## src/rtl/alu_iter_pkg.sv

```systemverilog
// alu_iter_pkg: opcodes and FSM states for alu_iter; the MUL state exists only when ALU_ITER_MUL_EN is defined.
package alu_iter_pkg;
    localparam logic [3:0] OP_PASS_A = 4'h0;
    localparam logic [3:0] OP_PASS_B = 4'h1;
    localparam logic [3:0] OP_NOT_A  = 4'h2;
    localparam logic [3:0] OP_NOT_B  = 4'h3;
    localparam logic [3:0] OP_ADD    = 4'h4;
    localparam logic [3:0] OP_ADC    = 4'h5;
    localparam logic [3:0] OP_OR     = 4'h6;
    localparam logic [3:0] OP_AND    = 4'h7;
    localparam logic [3:0] OP_ZERO   = 4'h8;
    localparam logic [3:0] OP_ONE    = 4'h9;
    localparam logic [3:0] OP_ONES   = 4'hA;
    localparam logic [3:0] OP_CLC    = 4'hB;
    localparam logic [3:0] OP_STC    = 4'hC;
    localparam logic [3:0] OP_SUB    = 4'hD;
    localparam logic [3:0] OP_SHL    = 4'hE;
    localparam logic [3:0] OP_MUL    = 4'hF;
`ifdef ALU_ITER_MUL_EN
    typedef enum logic [1:0] {S_IDLE, S_SHIFT, S_MUL} state_t;
`else
    typedef enum logic [1:0] {S_IDLE, S_SHIFT} state_t;
`endif
endpackage

```

## src/rtl/alu_iter_mul.sv

```systemverilog
// alu_iter_mul: shift-add multiplier, one partial product per clock; built only with ALU_ITER_MUL_EN.
`ifdef ALU_ITER_MUL_EN
module alu_iter_mul #(
    parameter int WIDTH = 16,
    localparam int CNT_W = $clog2(WIDTH)
) (
    input  logic                 System_Clk,
    input  logic                 Reset,
    input  logic                 start,
    input  logic [WIDTH-1:0]     a,
    input  logic [WIDTH-1:0]     b,
    output logic                 done,
    output logic [2*WIDTH-1:0]   prod
);
    logic [WIDTH-1:0] mcand, hi, lo;
    logic [WIDTH:0]   hi_sum;
    logic [CNT_W-1:0] cnt;
    logic             busy;

    // prod is the next {hi,lo}; done flags the step that produces the final product
    assign hi_sum = {1'b0, hi} + (lo[0] ? {1'b0, mcand} : '0);
    assign prod   = {hi_sum, lo[WIDTH-1:1]};
    assign done   = busy && cnt == CNT_W'(WIDTH - 1);

    always_ff @(posedge System_Clk) begin
        if (Reset) begin
            mcand <= '0;
            hi    <= '0;
            lo    <= '0;
            cnt   <= '0;
            busy  <= 1'b0;
        end else if (start) begin
            mcand <= a;
            lo    <= b;
            hi    <= '0;
            cnt   <= '0;
            busy  <= 1'b1;
        end else if (busy) begin
            {hi, lo} <= prod;
            cnt      <= cnt + CNT_W'(1);
            if (done) busy <= 1'b0;
        end
    end
endmodule
`endif

```

## src/rtl/alu_iter.sv

```systemverilog
// alu_iter: handshaked ALU with registered flags, iterative SHL and, under ALU_ITER_MUL_EN,
// a shift-add multiply on code 1111 (otherwise 1111 is a single-cycle add).
module alu_iter
    import alu_iter_pkg::*;
#(
    parameter int WIDTH = 16,
    localparam int CNT_W = $clog2(WIDTH)
) (
    input  logic             System_Clk,
    input  logic             Reset,
    input  logic             Start,
    input  logic [3:0]       ALU_Sel,
    input  logic [WIDTH-1:0] A,
    input  logic [WIDTH-1:0] B,
    input  logic             Cy_In,
    output logic             Busy,
    output logic             Done,
    output logic [WIDTH-1:0] ALU_Out,
    output logic [WIDTH-1:0] ALU_Out_Hi,
    output logic             CY_Out,
    output logic             Z_Out,
    output logic             N_Out,
    output logic             V_Out
);
    state_t           state;
    logic [3:0]       op;
    logic [WIDTH-1:0] b_op, sh, res, fin_lo, fin_hi;
    logic [WIDTH:0]   sum;
    logic [CNT_W-1:0] cnt, k;
    logic             go, sub, ovf, cy_n, v_n, fin, fin_cy, fin_v;

`ifdef ALU_ITER_MUL_EN
    logic               mul_done;
    logic [2*WIDTH-1:0] mul_prod;
    assign op = ALU_Sel;
    alu_iter_mul #(.WIDTH(WIDTH)) u_mul (
        .System_Clk(System_Clk),
        .Reset(Reset),
        .start(go && op == OP_MUL),
        .a(A),
        .b(B),
        .done(mul_done),
        .prod(mul_prod)
    );
`else
    assign op = (ALU_Sel == OP_MUL) ? OP_ADD : ALU_Sel;
`endif

    // one adder serves ADD/ADC/SUB; SUB is A + ~B + 1 with carry inverted into a borrow
    assign go   = state == S_IDLE && Start;
    assign k    = B[CNT_W-1:0];
    assign sub  = op == OP_SUB;
    assign b_op = sub ? ~B : B;
    assign sum  = {1'b0, A} + {1'b0, b_op} + (WIDTH+1)'(sub | (op == OP_ADC & Cy_In));
    assign ovf  = (A[WIDTH-1] == b_op[WIDTH-1]) && (sum[WIDTH-1] != A[WIDTH-1]);

    always_comb begin
        res  = '0;
        cy_n = 1'b0;
        v_n  = 1'b0;
        case (op)
            OP_PASS_A: res = A;
            OP_PASS_B: res = B;
            OP_NOT_A:  res = ~A;
            OP_NOT_B:  res = ~B;
            OP_ADD, OP_ADC, OP_SUB: begin
                res  = sum[WIDTH-1:0];
                cy_n = sum[WIDTH] ^ sub;
                v_n  = ovf;
            end
            OP_OR:   res = A | B;
            OP_AND:  res = A & B;
            OP_ONE:  begin res = WIDTH'(1); cy_n = CY_Out; end
            OP_ONES: begin res = '1; cy_n = CY_Out; end
            OP_CLC:  res = ALU_Out;
            OP_STC:  begin res = ALU_Out; cy_n = 1'b1; end
            OP_SHL:  begin res = A; cy_n = CY_Out; end
            default: ;
        endcase
    end

    always_comb begin
        fin    = 1'b0;
        fin_lo = res;
        fin_hi = '0;
        fin_cy = cy_n;
        fin_v  = v_n;
        if (go && !(op == OP_SHL && k != '0) && op != OP_MUL) begin
            fin = 1'b1;
        end else if (state == S_SHIFT && cnt == CNT_W'(1)) begin
            fin    = 1'b1;
            fin_lo = sh << 1;
            fin_cy = sh[WIDTH-1];
            fin_v  = 1'b0;
`ifdef ALU_ITER_MUL_EN
        end else if (state == S_MUL && mul_done) begin
            fin    = 1'b1;
            fin_lo = mul_prod[WIDTH-1:0];
            fin_hi = mul_prod[2*WIDTH-1:WIDTH];
            fin_cy = |mul_prod[2*WIDTH-1:WIDTH];
            fin_v  = 1'b0;
`endif
        end
    end

    always_ff @(posedge System_Clk) begin
        if (Reset) begin
            state      <= S_IDLE;
            sh         <= '0;
            cnt        <= '0;
            Busy       <= 1'b0;
            Done       <= 1'b0;
            ALU_Out    <= '0;
            ALU_Out_Hi <= '0;
            CY_Out     <= 1'b0;
            Z_Out      <= 1'b0;
            N_Out      <= 1'b0;
            V_Out      <= 1'b0;
        end else begin
            Done <= fin;
            if (fin) begin
                ALU_Out    <= fin_lo;
                ALU_Out_Hi <= fin_hi;
                CY_Out     <= fin_cy;
                Z_Out      <= fin_lo == '0;
                N_Out      <= fin_lo[WIDTH-1];
                V_Out      <= fin_v;
            end
            if (go && op == OP_SHL && k != '0) begin
                state <= S_SHIFT;
                Busy  <= 1'b1;
                sh    <= A;
                cnt   <= k;
`ifdef ALU_ITER_MUL_EN
            end else if (go && op == OP_MUL) begin
                state <= S_MUL;
                Busy  <= 1'b1;
`endif
            end else if (state == S_SHIFT) begin
                sh  <= sh << 1;
                cnt <= cnt - CNT_W'(1);
            end
            if (fin && state != S_IDLE) begin
                state <= S_IDLE;
                Busy  <= 1'b0;
            end
        end
    end
endmodule

```

## config.mk

```make
export PLATFORM = ihp-sg13g2
export DESIGN_NAME = alu_iter
export DESIGN_NICKNAME = d
export VERILOG_FILES = /design/src/rtl/alu_iter_pkg.sv /design/src/rtl/alu_iter_mul.sv /design/src/rtl/alu_iter.sv
export SDC_FILE = /design/constraint.sdc
export NUM_CORES = 1
export LEC_CHECK = 0
export ABC_AREA = 1
export BUFFER_PORTS_ARGS = -buffer_cell sg13g2_buf_2
export CAP_MARGIN = 5
export CORE_ASPECT_RATIO = 0.6
export CORE_UTILIZATION = 55
export CTS_CLUSTER_SIZE = 5
export DETAILED_ROUTE_END_ITERATION = 10
export PLACE_DENSITY = 0.79
export SLEW_MARGIN = 20
export SYNTH_ARGS = -nofsm -noshare
export SYNTH_HDL_FRONTEND = slang
export SYNTH_SLANG_ARGS = --single-unit
```

## constraint.sdc

```tcl
create_clock -name System_Clk -period 2.56 [get_ports System_Clk]
set_input_delay 0.128 -clock System_Clk [delete_from_list [all_inputs] [get_ports System_Clk]]
set_output_delay 0.128 -clock System_Clk [all_outputs]
set_load 0.03 [all_outputs]
```

==> run metrics, run 1 <==
sequential area share after synthesis 0.2958; fin crit share 0.9507; TAP cells 0; Pleak 258.8 nW; final hold vios 0; post-layout min period 2.434 ns; Syn Area/Cell between 10 and 15 µm²; Worst Setup End Kind flop; worst-margin pin slew between 0.3 and 0.4 ns; Hold Crit Start Reset; Antenna Cells 0; final worst clock skew around 0.0024 ns; total CTS buffers 9; first-pass GRT wire length 28030 µm; final core occ 0.6902; WS Path Type primary input to flop; CTS tree done; starting density of the core 0.5709; # port buffers 61; Max IR drop VDD about 4.1 mV; Hold WC Path Type primary input to flop; total track usage 0.1140; Distinct cells, synth 29; Vias 4535; Worst R2R Path Depth 19; Clock Pin Slew Worst Setup and Hold Paths ~0.03 ns; end of the worst register-to-register path Z_Out$_SDFFE_PP0P_; Worst Path Required 2.62 ns; largest net degree at the start of global routing 9; flop2flop setup slack roughly 0.28 ns; Max FO, Critical Path 5; root buffer cell buf_8; Post-Syn Area ~6800 µm²; vias in the first global route about 4300; cells after synthesis approximately 600; status finished, final reports clean; # rows 22; Cell Pwr Density approximately 220 nW/µm²; initial antenna violation count 0; worst skew pair latency between 0.15 and 0.2 ns; Synth area leader dfrbpq_1; final sum of negative setup slack 0 ns; remaining antenna violation count 0; Clock Tree Buf Depth 2; # setup viols final 0; # Max-Cap Violations 0; Startpoint Class primary input; Die ar. roughly 22000 µm²; final net count between 700 and 800; share of cells above drive strength 1 0.1442; drt pass-1 iters 4; Chip Width between 150 and 200 µm; grt ovf 0; hold buffers post-CTS 0; f_max about 400 MHz; Worst Path Arrival about 2.5 ns; I/O Pins slightly below 80; synth top area cells dfrbpq_1 (30%), nand2_1 (9.2%), a21oi_1 (7.9%), nor2_1 (7.1%), o21ai_1 (6.5%); Slew HR 0.8766; Synthesis Warnings 1; Iter 0 DRT Violations approximately 400; Vias/cell between 5 and 6; placer's final routability congestion estimate 0.4907; core area 11900 µm²; CTS H-tree lvls 3; DR DRC count 0; DP HPWL roughly 15000 µm; max-fanout violation count 0; Final Max Tran Viols 0; clock net sink count 41; worst r2r src state[0]$_SDFFE_PP0P_; WHS 0.1161 ns; Avg WL per Cell roughly 24 µm; final WL 18370 µm; number of synthesized register bits 41; Syn-to-layout area delta 20.89%; crit path launch ALU_Sel[1]; Yosys top cell area share 0.2958; chip height approximately 120 µm; CP endpoint Z_Out$_SDFFE_PP0P_
-- worst max-delay path: stages --
cell and delay (ns):
buf_4 0.07, inv_4 0.03, nand2_2 0.06, nor2_2 0.14, buf_2 0.14, xnor2_1 0.13, xor2_1 0.21, nand2_2 0.08
nand2_2 0.05, nand2_2 0.06, nand3_1 0.06, nand3_1 0.12, nand2_2 0.06, nand3_1 0.13, nand3_1 0.09, nand3_1 0.13
nand2_2 0.06, nand3_1 0.12, nand2_2 0.06, nand3_1 0.12, nand2_2 0.07, nand2_2 0.07, nand2_2 0.03, nand3_1 0.09
nand2_2 0.06, nor2_2 0.03, nor2b_2 0.05, nor2b_2 0.03
-- per-layer routing --
layer | track usage | wire [µm] | up-vias
Metal3 | 0.1936 | 8446 | 260
Metal5 | 0 | 84 | -
Metal2 | 0.2641 | 8422 | 2011
Metal4 | 0.006905 | 1419 | 9
Metal1 | - | - | 2255
-- placed cells by master (no fill, tap or decap) --
| master | count |
|---|---|
| inv_1 | 86 |
| nand2_1 | 84 |
| nor2_1 | 64 |
| buf_1 | 64 |
| buf_2 | 62 |
| a21oi_1 | 58 |
| o21ai_1 | 49 |
| dfrbpq_1 | 41 |
| tiehi | 41 |
| nand3_1 | 27 |
| a22oi_1 | 27 |
| nand2_2 | 21 |
| xnor2_1 | 17 |
| tielo | 16 |
| nand4_1 | 14 |
| a221oi_1 | 13 |
| nand2b_1 | 12 |
| nor2b_1 | 11 |
| buf_8 | 10 |
| nor3_1 | 8 |
| nor2_2 | 7 |
| xor2_1 | 6 |
| a21oi_2 | 4 |
| and2_1 | 4 |
| nor4_1 | 2 |
| a21o_1 | 2 |
| nor2b_2 | 2 |
| inv_4 | 1 |
| inv_2 | 1 |
| nand3b_1 | 1 |
| buf_4 | 1 |
-- cell families (layout without fill, tap and decap cells) --
group / count (synthesis) / count (layout) / synth area share
simple gates: 257 / 257 / 0.3150
compound gates: 153 / 153 / 0.2254
buf+inv: 122 / 225 / 0.1125
flops: 41 / 41 / 0.2958
xor+xnor: 23 / 23 / 0.04917
other cells: 2 / 57 / 0.002138
-- report_power, final --
| group | switching [mW] | total [mW] | internal, mW |
|---|---|---|---|
| logic | 0.271 | 0.414 | 0.143 |
| registers | 0.0159 | 0.921 | 0.905 |
| clock network | 0.195 | 0.462 | 0.267 |
| total | 0.482 | 1.80 | 1.31 |
-- cell type report --
type,instances,area [µm²]
Multi-Input combinational cell,433,4024
Fill cell,669,3685
Sequential cell,41,2009
Timing Repair Buffer,128,1065
Inverter,81,448.2
Tie cell,57,413.7
Clock buffer,9,212.3
Clock inverter,7,38.10
-- synthesized netlist by cell type --
library cell	number
nand2_1	86
inv_1	80
nor2_1	66
a21oi_1	59
o21ai_1	49
dfrbpq_1	41
buf_1	38
a22oi_1	27
nand3_1	27
nand2_2	19
xnor2_1	17
nand4_1	14
a221oi_1	13
nand2b_1	12
nor2b_1	11
nor3_1	8
xor2_1	6
nor2_2	5
and2_1	4
a21oi_2	3
a21o_1	2
buf_2	2
nor2b_2	2
nor4_1	2
buf_8	1
inv_4	1
nand3b_1	1
tiehi	1
tielo	1
-- state kept, by name (all words and copies together) (netlist names) --
| signal | count |
|---|---|
| cnt | 4 |
| V_Out | 1 |
| Done | 1 |
| sh | 16 |
| ALU_Out | 16 |
| state | 1 |
| CY_Out | 1 |
| Z_Out | 1 |
-- stage by stage --
| stage | cell area [µm²] | worst slack, ns | total power, mW | std cells |
|---|---|---|---|---|
| floorplan | 7190 | 0.3855 | 1.192 | 653 |
| global placement | 7755 | 0.06691 | 1.299 | 718 |
| detailed placement | 7755 | -0.07310 | 1.310 | 718 |
| CTS | 8005 | 0.09113 | 1.775 | 734 |
| global route | 8210 | -0.06954 | 1.874 | 756 |
| finish | 8210 | 0.1261 | 1.797 | 756 |
-- worst min-delay path by stage --
stage | to | depth (start not counted)
floorplan | sh[0]$_SDFFE_PP0P_ | 2
finish | sh[13]$_SDFFE_PP0P_ | 2
global route | sh[13]$_SDFFE_PP0P_ | 2
CTS | sh[13]$_SDFFE_PP0P_ | 2
global placement | sh[13]$_SDFFE_PP0P_ | 2
detailed placement | sh[13]$_SDFFE_PP0P_ | 2
-- timing repair --
item	in CTS	in global routing
setup endpoints to repair	0	5
gates resized for setup	0	10
endpoints found under the hold margin	0	0
setup buffers	0	22
(Power assumes the default switching activity.)
==> run 2: changes to the inputs <==
Settings changed: TNS_END_PERCENT set to 50.
Clock period 2.56 ns to 2.4 ns, I/O delays scaled along.
==> run 2 against run 1 <==
- sequential power rose by 6.6%
- total power rose by 8.2%
- final area rose by 2.6%
- largest cell class unchanged
==> run metrics, run 2 (synthesis gave the netlist of run 1 again) <==
status finished, final reports clean; total CTS buffers 9 (unchanged); share of cells above drive strength 1 0.1441 (about the same); Startpoint Class primary input; CP endpoint V_Out$_SDFFE_PP0P_; final WL 18800 µm (+2.3%); flop2flop setup slack 0.12 ns (-0.16 ns); end of the worst register-to-register path Z_Out$_SDFFE_PP0P_; worst-margin pin slew 0.3578 ns (+0.04838 ns); most frequent cells in the layout inv_1 (87), nand2_1 (84), buf_1 (84); root buffer cell buf_8; # port buffers 61 (unchanged); Clock Pin Slew Worst Setup and Hold Paths 0.03 ns (about the same); WHS 0.1043 ns (-0.01182 ns); design area 8424 µm² (+2.6%); TAP cells 0 (unchanged); worst skew pair latency 0.18 ns (about the same); Worst path slowest cell nand3_1; # Max-Cap Violations 0 (unchanged); Chip Width 178.5 µm (unchanged); Crit path max-delay family simple AND/OR/NAND/NOR gates; RSZ-0062 raised after global routing true; Syn-to-layout area delta 24.04%; core area 11900 µm² (unchanged); final worst clock skew 0.003029 ns (+0.0006571 ns); Worst Path Required 2.45 ns (-0.17 ns); max-fanout violation count 0 (unchanged); Worst R2R Path Depth 19 (unchanged); fin crit share 0.9975; Iter 0 DRT Violations 397 (-1.5%); total track usage 0.1163 (+0.002329); grt ovf 0 (unchanged); Power Total 1.944 mW (+8.2%); Pleak 254.1 nW (-1.8%); largest net degree at the start of global routing 9 (unchanged); Worst Setup End Kind flop; DP HPWL 15110 µm (+2.7%); # rows 22 (unchanged); most used cell, CP nand2_2; Worst Path Arrival 2.44 ns (-0.06 ns); hold buffers post-CTS 0 (unchanged); CTS H-tree lvls 3 (unchanged); # setup viols final 0 (unchanged); chip height 121.1 µm (unchanged); I/O Pins 78 (unchanged); Cell Pwr Density 230.8 nW/µm² (+5.4%); remaining antenna violation count 0 (unchanged); Slew HR 0.8573 (-0.01930); crit path launch ALU_Sel[1]; vias in the first global route 4456 (+2.5%); CP Buf/Inv Count 2 (-1); commonest non-fill, non-tap cell in the layout inv_1; Hold WC Path Type primary input to flop; starting density of the core 0.5709 (unchanged); Worst path max stage delay 0.17 ns (-0.04 ns); final core occ 0.7082 (+0.01800); drt pass-1 iters 5 (+1); Cell Area, Placed 7989 µm² (+3.0%); final hold vios 0 (unchanged); Max IR drop VDD 4.209 mV (+3.7%); worst r2r src cnt[0]$_SDFFE_PP0P_; post-placement worst setup slack -0.08315 ns (-0.01005 ns); first-pass GRT wire length 28560 µm (+1.9%); WP depth 25 (-11%); placer's final routability congestion estimate 0.4981 (+1.5%); Largest regs ALU_Out x16, sh x16, cnt x4; CTS tree done; clock net sink count 41 (unchanged); post-layout min period 2.394 ns; WS Path Type primary input to flop; Clock Tree Buf Depth 2 (unchanged); initial antenna violation count 0 (unchanged); DR DRC count 0 (unchanged); Final Max Tran Viols 0 (unchanged); Filler cells 645 (-3.6%); f_max ~420 MHz; Antenna Cells 0 (unchanged); final net count 812 (+2.7%); Final WS setup 0.006086 ns (-0.1200 ns); Avg WL per Cell 24.20 µm (-0.43%); Vias 4682 (+3.2%); Max FO, Critical Path 6 (+1); Die ar. 21610 µm² (unchanged); Vias/cell 6.026 (+0.45%)
-- run 2: changes by cell type in the layout (fill, tap and decap cells not counted), sizes merged --
cell,before,now
buf,137,158
-- run 2: worst min-delay path by stage --
stage	from	endpoint	slack (ns)	depth (start not counted)
2_1_floorplan	A[0]	sh[0]$_SDFFE_PP0P_	0.25	2
3_3_place_gp	sh[15]$_SDFFE_PP0P_	sh[15]$_SDFFE_PP0P_	0.29	2
3_5_place_dp	Reset	sh[15]$_SDFFE_PP0P_	0.29	2
4_1_cts	Reset	sh[15]$_SDFFE_PP0P_	0.09	2
5_1_grt	Reset	sh[15]$_SDFFE_PP0P_	0.09	2
6_report	Reset	sh[15]$_SDFFE_PP0P_	0.10	2
-- run 2: final cells by class --
type	instances	area (µm²)	area share
multi-input cells	433	4037	0.4792
clock inverters	7	38.10	0.004523
flip-flops and latches	41	2009	0.2384
clock buffers	9	212.3	0.02520
inverters	81	453.6	0.05384
tie cells	57	413.7	0.04911
repair buffers	149	1261	0.1497
-- run 2: report_power, final --
group	internal (mW)	total [mW]	switching [mW]
clock network	0.285	0.495	0.211
logic	0.169	0.466	0.297
registers	0.965	0.982	0.0168
total	1.42	1.94	0.525
-- run 2: stage by stage --
step / setup TNS (ns) / std cells
global placement: -0.01226 / 748
detailed placement: -0.2415 / 748
finish: 0 / 777
global route: -0.6343 / 777
floorplan: 0 / 653
CTS: 0 / 764
-- run 2: repair_timing --
item | 4_1_cts | 5_1_grt
gates resized for setup | 0 | 12
endpoints found under the setup margin | 0 | 6
setup buffers | 0 | 13
-- run 2: per-layer routing --
metal | vias to the layer above | track usage | part of all wire | wire, µm
Metal1 | 2296 | - | - | -
Metal2 | 2085 | 0.2745 | 0.45 | 8405
Metal3 | 292 | 0.1965 | 0.47 | 8835
Metal4 | 9 | 0.003453 | 0.081 | 1523
Metal5 | - | 0 | 0.0020 | 38
==> run 3: changes to the inputs <==
Settings changed: SKIP_LAST_GASP set to 1, SYNTH_HIERARCHICAL set to 1.
==> run 3 against run 2 <==
- hold slack stayed put
- combinational power about the same
- largest cell class unchanged
- clock power is essentially flat
- clock-buffer cell count stayed put
- utilization is essentially flat
- die area unchanged
- global-route usage stayed put
- maximum frequency did not move
==> run metrics, run 3 <==
total CTS buffers 9 (unchanged); Worst path max stage delay 0.17 ns (about the same); Final Max Tran Viols 0 (unchanged); f_max 417.7 MHz (unchanged); Max IR drop VDD 4.209 mV (unchanged); Clock Pin Slew Worst Setup and Hold Paths 0.03 ns (about the same); mux cell area share after synthesis 0 (unchanged); fin crit share 0.9975 (unchanged); Synthesis Warnings 3 (+2); starting density of the core 0.5709 (unchanged); Die ar. 21610 µm² (unchanged); clock net sink count 41 (unchanged); Hold WC Path Type primary input to flop; WS Path Type primary input to flop; largest family of logic cells by synthesized area simple AND/OR/NAND/NOR gates; Filler cells 647 (+0.31%); post-placement worst setup slack -0.08315 ns (unchanged); # Max-Cap Violations 0 (unchanged); CTS H-tree lvls 3 (unchanged); Vias/cell 6.026 (unchanged); post-layout min period 2.394 ns (unchanged); Cell Pwr Density 230.8 nW/µm² (about the same); status finished, final reports clean; Avg WL per Cell 24.20 µm (about the same); Final WS setup 0.006086 ns (unchanged); cells after synthesis 598 (unchanged); Slew HR 0.8573 (unchanged); most frequent cells in the layout inv_1 (87), nand2_1 (84), buf_1 (84); Vias 4682 (unchanged); final net count 812 (unchanged); Iter 0 DRT Violations 397 (unchanged); core area 11900 µm² (unchanged); Max FO, Critical Path 6 (unchanged); # setup viols final 0 (unchanged); Antenna Cells 0 (unchanged); final hold vios 0 (unchanged); remaining antenna violation count 0 (unchanged); Worst Path Required 2.45 ns (about the same); ys flop type dfrbpq_1; share of cells above drive strength 1 0.1429 (-0.001287); final WL 18800 µm (about the same); Clock Tree Buf Depth 2 (unchanged); largest net degree at the start of global routing 9 (unchanged); XOR/XNOR Fraction of Synth Area 0.04917 (unchanged); final worst clock skew 0.003029 ns (unchanged); commonest non-fill, non-tap cell in the layout inv_1; simple-gate share of the synthesized area 0.3150 (unchanged); # port buffers 61 (unchanged); sequential area share after synthesis 0.2958 (unchanged); worst skew pair latency 0.18 ns (about the same); synth top area cells dfrbpq_1 (30%), nand2_1 (9.2%), a21oi_1 (7.9%), nor2_1 (7.1%), o21ai_1 (6.5%); first-pass GRT wire length 28560 µm (unchanged); Syn Area/Cell 11.36 µm² (unchanged); register area 2009 µm² (unchanged); Largest regs ALU_Out x16, sh x16, cnt x4; # rows 22 (unchanged); Worst path slowest cell nand3_1; complex-gate fraction of the synthesized area 0.2254 (unchanged); CTS tree done; DP HPWL 15110 µm (unchanged); Syn-to-layout area delta 23.99% (about the same); Chip Width 178.5 µm (unchanged); vias in the first global route 4456 (unchanged); Pleak 254.0 nW (about the same); number of synthesized register bits 41 (unchanged); Post-Syn Area 6791 µm² (unchanged); chip height 121.1 µm (unchanged); DR DRC count 0 (unchanged); drt pass-1 iters 5 (unchanged); max-fanout violation count 0 (unchanged); Startpoint Class primary input; most used cell, CP nand2_2; dpl cells 748 (unchanged); final cell count without fillers 777 (unchanged); top cells by count, synth nand2_1 (86), inv_1 (80), nor2_1 (66); initial antenna violation count 0 (unchanged); Worst Path Arrival 2.44 ns (about the same); total track usage 0.1163 (unchanged); Distinct cells, synth 29 (unchanged); RSZ-0062 raised after global routing true; worst-margin pin slew 0.3578 ns (unchanged); most frequent cell after synthesis nand2_1; placer's final routability congestion estimate 0.4981 (unchanged); TAP cells 0 (unchanged); WHS 0.1043 ns (unchanged); Worst Setup End Kind flop; root buffer cell buf_8; grt ovf 0 (unchanged); Synth area leader dfrbpq_1; Yosys top cell area share 0.2958 (unchanged); area of the multi-input gates 4033 µm² (about the same); I/O Pins 78 (unchanged)
## run 3: cell counts after synthesis
Identical to the previous run, type by type.
## run 3: report_power, final
group / internal (mW) / switching, mW / total [mW]
clock: 0.285 / 0.211 / 0.495
sequential: 0.965 / 0.0168 / 0.982
combinational: 0.169 / 0.297 / 0.466
total: 1.42 / 0.524 / 1.94
## run 3: stage by stage
stage | TNS (ns) | power, mW | util | area, µm²
after floorplan | 0 | 1.271 | - | 7190
after global placement | -0.01226 | 1.410 | 0.6716 | 7989
after detailed placement | -0.2415 | 1.423 | 0.6716 | 7989
after CTS | 0 | 1.918 | 0.6926 | 8239
after global routing | -0.6664 | 2.021 | 0.7079 | 8421
final | 0 | 1.943 | 0.7079 | 8421
## run 3: layer usage
metal,routed length (µm),global-route usage,vias up
Metal5,38,0,-
Metal4,1523,0.003453,9
Metal3,8835,0.1965,292
Metal2,8404,0.2745,2085
Metal1,-,-,2296
## run 3: kinds of logic (layout without fill, tap and decap cells)
kind of cell	Yosys count	in the layout
buffers and inverters	122	246
flip-flops	41	41
other	2	57
AO/OA/AOI/OAI	153	153
XOR/XNOR	23	23
AND/OR/NAND/NOR	257	257
## run 3: final timing paths
check | to | cells after the start | from | slack [ns]
max | V_Out$_SDFFE_PP0P_ | 25 | ALU_Sel[1] | 0.006
min | sh[15]$_SDFFE_PP0P_ | 2 | Reset | 0.10
max reg2reg | Z_Out$_SDFFE_PP0P_ | 19 | cnt[0]$_SDFFE_PP0P_ | 0.12
min reg2reg | sh[15]$_SDFFE_PP0P_ | 2 | sh[15]$_SDFFE_PP0P_ | 0.31
## run 3: layout make-up
cell class	count	area share
clock buffers	9	0.02521
clock inverters	7	0.004525
inverters	81	0.05387
multi-input cells	433	0.4790
flip-flops and latches	41	0.2385
tie cells	57	0.04913
repair buffers	149	0.1498
## run 3: what timing repair did
action / CTS / global route
endpoints found under the setup margin: 0 / 6
setup buffers: 0 / 13
hold buffers: 0 / 0
gates resized for setup: 0 / 11
## run 3: critical path, delay by kind of cell
kind                   cells  cell delay, ns
AND/OR/NAND/NOR           18            1.66
XOR/XNOR                   2            0.27
AO/OA/AOI/OAI              3            0.34
buffers and inverters      2            0.08
